[src/rtl/traffic_light_controller.sv]
// Phase sequencer RED -> GREEN -> YELLOW with per-phase programmable durations.
// Optional feature macro PED_REQ_EN: pedestrian request may cut GREEN short after MIN_GREEN.
module traffic_light_controller #(
    parameter int unsigned CNT_W     = 4,
    parameter int unsigned RED_DEF   = 4,
    parameter int unsigned GRN_DEF   = 6,
    parameter int unsigned YEL_DEF   = 2
`ifdef PED_REQ_EN
    ,
    parameter int unsigned MIN_GREEN = 2
`endif
) (
    input  logic             clk,
    input  logic             rst,
    input  logic             en,
    input  logic             cfg_load,
    input  logic [CNT_W-1:0] red_time,
    input  logic [CNT_W-1:0] yellow_time,
    input  logic [CNT_W-1:0] green_time,
`ifdef PED_REQ_EN
    input  logic             ped_req,
`endif
    output logic             light_red,
    output logic             light_yellow,
    output logic             light_green,
    output logic [CNT_W-1:0] count,
    output logic             phase_done
);

    typedef enum logic [1:0] {
        ST_RED    = 2'd0,
        ST_GREEN  = 2'd1,
        ST_YELLOW = 2'd2
    } state_e;

    localparam logic [CNT_W-1:0] RED_RST = CNT_W'(RED_DEF);
    localparam logic [CNT_W-1:0] GRN_RST = CNT_W'(GRN_DEF);
    localparam logic [CNT_W-1:0] YEL_RST = CNT_W'(YEL_DEF);

    state_e           state_q, state_d;
    logic [CNT_W-1:0] count_q, count_d;
    logic [CNT_W-1:0] act_q, act_d;
    logic [CNT_W-1:0] shd_red_q, shd_red_d;
    logic [CNT_W-1:0] shd_grn_q, shd_grn_d;
    logic [CNT_W-1:0] shd_yel_q, shd_yel_d;
    logic             done_q, done_d;
    logic             red_q, red_d;
    logic             yel_q, yel_d;
    logic             grn_q, grn_d;

    logic [CNT_W-1:0] eff_red, eff_grn, eff_yel;
    logic             match, ped_cut, advance;

    // A cfg_load coinciding with a transition feeds the entered phase directly.
    assign eff_red = cfg_load ? red_time    : shd_red_q;
    assign eff_grn = cfg_load ? green_time  : shd_grn_q;
    assign eff_yel = cfg_load ? yellow_time : shd_yel_q;

    assign match   = (count_q == act_q);
    assign advance = en && (match || ped_cut);

`ifdef PED_REQ_EN
    localparam logic [CNT_W-1:0] MIN_GRN_CNT = CNT_W'(MIN_GREEN);

    logic ped_pending_q, ped_pending_d;

    assign ped_cut = (state_q == ST_GREEN) && ped_pending_q && (count_q >= MIN_GRN_CNT);

    // Request is sticky; cleared when YELLOW is entered unless re-requested that cycle.
    always_comb begin
        ped_pending_d = ped_pending_q;
        if ((state_d == ST_YELLOW) && (state_q != ST_YELLOW)) begin
            ped_pending_d = 1'b0;
        end
        if (ped_req) begin
            ped_pending_d = 1'b1;
        end
    end

    always_ff @(posedge clk or posedge rst) begin
        if (rst) begin
            ped_pending_q <= 1'b0;
        end else begin
            ped_pending_q <= ped_pending_d;
        end
    end
`else
    assign ped_cut = 1'b0;
`endif

    // Next-state, counter, active-time and lamp decode.
    always_comb begin
        state_d   = state_q;
        count_d   = count_q;
        act_d     = act_q;
        shd_red_d = shd_red_q;
        shd_grn_d = shd_grn_q;
        shd_yel_d = shd_yel_q;
        done_d    = 1'b0;

        if (cfg_load) begin
            shd_red_d = red_time;
            shd_grn_d = green_time;
            shd_yel_d = yellow_time;
        end

        if (advance) begin
            count_d = '0;
            done_d  = 1'b1;
            unique case (state_q)
                ST_RED: begin
                    state_d = ST_GREEN;
                    act_d   = eff_grn;
                end
                ST_GREEN: begin
                    state_d = ST_YELLOW;
                    act_d   = eff_yel;
                end
                default: begin
                    state_d = ST_RED;
                    act_d   = eff_red;
                end
            endcase
        end else if (en) begin
            count_d = count_q + CNT_W'(1);
        end

        red_d = (state_d == ST_RED);
        grn_d = (state_d == ST_GREEN);
        yel_d = (state_d == ST_YELLOW);
    end

    always_ff @(posedge clk or posedge rst) begin
        if (rst) begin
            state_q   <= ST_RED;
            count_q   <= '0;
            act_q     <= RED_RST;
            shd_red_q <= RED_RST;
            shd_grn_q <= GRN_RST;
            shd_yel_q <= YEL_RST;
            done_q    <= 1'b0;
            red_q     <= 1'b1;
            yel_q     <= 1'b0;
            grn_q     <= 1'b0;
        end else begin
            state_q   <= state_d;
            count_q   <= count_d;
            act_q     <= act_d;
            shd_red_q <= shd_red_d;
            shd_grn_q <= shd_grn_d;
            shd_yel_q <= shd_yel_d;
            done_q    <= done_d;
            red_q     <= red_d;
            yel_q     <= yel_d;
            grn_q     <= grn_d;
        end
    end

    assign light_red    = red_q;
    assign light_yellow = yel_q;
    assign light_green  = grn_q;
    assign count        = count_q;
    assign phase_done   = done_q;

endmodule

[config.mk]
export PLATFORM = asap7
export DESIGN_NAME = traffic_light_controller
export DESIGN_NICKNAME = d
export VERILOG_FILES = /design/src/rtl/traffic_light_controller.sv
export SDC_FILE = /design/constraint.sdc
export NUM_CORES = 1
export LEC_CHECK = 0
export ABC_AREA = 0
export BUFFER_PORTS_ARGS = -buffer_cell BUFx2_ASAP7_75t_R
export CAP_MARGIN = 40
export CORE_UTILIZATION = 56
export CORNER = WC
export DETAILED_ROUTE_END_ITERATION = 7
export PLACE_DENSITY_LB_ADDON = 0.15
export SYNTH_ARGS = -nofsm -noshare
export SYNTH_HDL_FRONTEND = slang
export SYNTH_SLANG_ARGS = --single-unit
export TNS_END_PERCENT = 30
[constraint.sdc]
# times in ps, capacitances in fF
create_clock -name clk -period 435 [get_ports clk]
set_clock_uncertainty 5 [all_clocks]
set_input_delay 87 -clock clk [delete_from_list [all_inputs] [get_ports clk]]
set_output_delay 87 -clock clk [all_outputs]
set_load 5 [all_outputs]
After elaboration in Yosys (flattened, before gate mapping)
Cells that the tools add are included.
{ "word_totals": {"output_inout_bits": 8, "register_bits": 26} }
{ "classes": {"n_reduce_logical": 4, "add_sub_neg": 1, "eq_ne": 4, "mux": 9} }
{ "ops": {"columns": ["op", "count"], "rows": [
  ["4-bit 2-to-1 mux", 5],
  ["4-bit one-hot mux with 2 select lines", 1],
  ["4-bit by 1-bit adder with 4-bit output (second input constant)", 1],
  ["2-bit by 1-bit == test with 1-bit output (second input constant)", 2],
  ["4-bit == test", 1],
  ["2-bit logical NOT", 2],
  ["2-bit one-hot mux with 2 select lines", 1],
  ["2-bit == test (second input constant)", 1],
  ["2-bit 2-to-1 mux", 1],
  ["2-bit nonzero test", 1],
  ["1-bit logical AND", 1],
  ["1-bit 2-to-1 mux", 1]
]} }

Longest topological paths before layout
{ "logic_depth": {"ltp_word": 4, "ltp_mapped": 6, "depth_no_buf": 4} }

Least setup slack after synthesis
Ideal clock, no wire load.
{ "synth_path": {"kind": "reg-to-reg", "start": "register count_q[3] (netlist: count[3])", "end": "register act_q[1]", "path_buffers": 2, "slack_ps": 51.1, "period_less_slack_ps": 383.9, "stages_incl_launch_ff": 7, "setup_time_ps": 34.0, "t_arrival_ps": 344.9, "path_cell_list": "DFFASRHQNx1 XOR2x2 OR5x1 BUFx6f BUFx12f NAND2x1 OA21x2"} }
{ "synth_between": {"elab_chain_cells": 2} }
{ "synth_lines": {"columns": ["item", "line", "rtl"], "rows": [
  ["start, declared", "41", "logic [CNT_W-1:0] count_q, count_d;"],
  ["start signal, assigned", "147", "count_q <= count_d;"],
  ["4-bit == test", "59", "assign match = (count_q == act_q);"],
  ["1-bit logical AND", "60", "assign advance = en && (match || ped_cut);"],
  ["end signal, assigned", "148", "act_q <= act_d;"],
  ["end, declared", "42", "logic [CNT_W-1:0] act_q, act_d;"]
]} }
Every way passes these cells.
A chain may end at the register's enable or synchronous reset.

Worst setup path after layout
{ "layout_path": {"start": "register count_q[0] (netlist: count[0])", "end": "register act_q[0]"} }
The elaborated chain is that of the path after synthesis.

==> flow_metrics.env <==
export IMPL_outcome="complete, no violations"
export IMPL_drtPass1Iterations=2
export IMPL_fin_crit_ps=407
export IMPL_ant_nets=0
export IMPL_n_antenna_cell=0
export IMPL_grt_pass1_vias=1152
export IMPL_clk_pin_slew_ps=63
export IMPL_synth_top_area_frac=0.521
export IMPL_cp_start_kind="flip-flop"
export IMPL_ctsResizeCount=0
export IMPL_p_leak_nw=181
export IMPL_rsz0062_at_grt="no"
export IMPL_cp_buffers_inverters=1
export IMPL_clock_fmax_mhz=2460
export IMPL_wl_um=286
export IMPL_stdcell_count=208
export IMPL_cp_slowest_cell="DFFASRHQNx1"
export IMPL_cts_hold_buf=0
export IMPL_synth_seq_cells=26
export IMPL_cp_max_fo=14
export IMPL_portBuffers=23
export IMPL_grt_pass1_wl_um=471
export IMPL_yosysTopAreaCell="DFFASRHQNx1"
export IMPL_cts_sink_count=26
export IMPL_clk_path_buf_depth=2
export IMPL_synth_area_um2=18.9
export IMPL_hold_violations=0
export IMPL_ios=24
export IMPL_viasPerCell=5.48
export IMPL_die_w_um=7.81
export IMPL_tightest_slew_ps=159
export IMPL_slew_headroom=0.504
export IMPL_post_route_period_util=0.936
export IMPL_cts_tree="built"
export IMPL_syn_inst=120
export IMPL_yosys_top_cells_area="DFFASRHQNx1, AO21x1, NOR2x1"
export IMPL_final_area_um2=22.4
export IMPL_yosysUniqueCellTypes=26
export IMPL_finalSetupViolCount=0
export IMPL_route_detailed_drc=0
export IMPL_wl_per_cell_um=1.38
export IMPL_area_growth_pct=18.6
export IMPL_cp_top_family="flip-flops"
export IMPL_critPathKind="flip-flop to flip-flop"
export IMPL_max_stage_delay_ps=122
export IMPL_htree_levels=1
export IMPL_routed_via_count=1139
export IMPL_ys_seq_area_frac=0.521
export IMPL_gp_congestion=0.482
export IMPL_vdd_drop_max_v=0.00477
export IMPL_fp_row_count=21
export IMPL_fin_nets=184
export IMPL_root_buffer="BUFx2"
export IMPL_final_max_slew_violation_count=0
export IMPL_worst_hold_path_type="input port to flip-flop"
export IMPL_drt_iter0_markers=29
export IMPL_start_util=0.577
export IMPL_powerDensity_nw_per_um2=9490
export IMPL_cp_end_kind="flip-flop"
export IMPL_yosysWarnings=1
export IMPL_postCtsSetupRepairBufs=0
export IMPL_dpl_hpwl_um=222
export IMPL_cp_required_ps=482
export IMPL_worstSkewPairLatency_ps=72
export IMPL_cts_made_buffers=3
export IMPL_die_h_um=7.81
export IMPL_die_area_um2=61.0
export IMPL_dp_cells=205
export IMPL_post_route_util=0.684
export IMPL_track_usage=0.0615
export IMPL_fin_setup_tns_ps=0
export IMPL_arrival_ps=454
export IMPL_grt_overflow_total=0
export IMPL_crit_chain="XOR2x2 -> OR5x1 -> BUFx6f -> NAND2x1 -> OA31x2"
export IMPL_synth_avg_cell_area_um2=0.158
export IMPL_placed_cell_area_um2=22.2
export IMPL_core_um2=32.8
export IMPL_post_route_cells_drive_above_1_share=0.343
export IMPL_cap_violations=0
export IMPL_grt_max_degree=27
-- layer usage --
layer / track usage / wire length [um] / vias up / part of all wire
M1: - / - / 451 / -
M2: 0.130 / 103 / 621 / 0.36
M3: 0.127 / 144 / 49 / 0.50
M4: 0.0208 / 24 / 18 / 0.084
M5: 0.0245 / 14 / 0 / 0.049
M6: 0 / 0 / 0 / 0
M7: 0 / 0 / - / 0
-- cells in the mapped netlist, drive strengths merged --
library cell	number
OA21	4
OR2	3
AO22	2
OA221	3
XOR2	4
OA211	1
OR4	3
BUF	9
INV	15
NAND2	6
AND2	8
OR5	1
OR3	2
NOR2	12
XNOR2	1
AO21	14
TIEHI	1
OA31	1
OAI21	1
AND3	3
DFFASRHQN	26
-- power breakdown --
group | switching (W) | leakage (nW) | total, W | internal, W
Clock | 0.0000149 | 2.83 | 0.0000205 | 0.00000562
Combinational | 0.0000506 | 116 | 0.000107 | 0.0000559
Sequential | 0.0000132 | 62.2 | 0.0000857 | 0.0000725
-- placed cells by master, fill, tap and decap left out, types with 2 or more instances in the layout --
cell type	Yosys	final
AO21x1	14	14
NOR2x1	12	12
TIEHIx1	1	26
OR4x1	3	3
BUFx2	4	28
AND3x1	3	3
INVx1	14	14
AND2x2	8	8
OR3x1	2	2
XOR2x2	4	4
NAND2x1	6	6
OR2x2	3	3
OA221x2	3	3
DFFASRHQNx1	26	26
OA21x2	4	4
-- flip-flops by register name, summed over array words and instances, names as in the netlist --
name          count
light_yellow      1
light_green       1
state_q           2
count             4
shd_red_q         4
phase_done        1
act_q             4
light_red         1
shd_grn_q         4
shd_yel_q         4
-- final timing paths --
check / to / slack, ps / depth (start not counted) / start
worst min-delay path: shd_yel_q[0] / 32 / 2 / yellow_time[0]
worst min register to register: shd_red_q[0] / 100 / 2 / shd_red_q[0]
worst max register to register: act_q[0] / 28 / 5 / count[0]
max in group asynchronous: act_q[2] / 298 / 3 / rst
min in group asynchronous: shd_grn_q[0] / 48 / 3 / rst
worst max-delay path: act_q[0] / 28 / 5 / count[0]
-- per-stage QoR --
step	hold slack, ps	setup WS, ps	power [W]
floorplan	94.2	51.1	0.000177
global placement	101	42.9	0.000193
detailed placement	103	33.3	0.000194
CTS	30.1	29.9	0.000214
global route	27.1	19.6	0.000220
finish	31.9	27.7	0.000213
-- logic make-up (layout without fill, tap and decap cells) --
group                     count (synthesis)  after routing  share of synthesized area
AOI/OAI and AO/OA                        26             26                      0.162
xor gates and xnor gates                  5              5                     0.0424
buffers and inverters                    24             45                     0.0925
DFF                                      26             26                      0.521
other                                     1             26                    0.00231
and+or+nand+nor                          38             38                      0.180
-- layout make-up --
cell class | count | area, um^2
Tie cell | 26 | 1.14
Multi-Input combinational cell | 69 | 7.26
Inverter | 15 | 0.671
Fill cell | 184 | 10.3
Timing Repair Buffer | 27 | 2.06
Clock buffer | 3 | 0.219
Tap cell | 42 | 1.22
Sequential cell | 26 | 9.86
(Power assumes the default switching activity.)
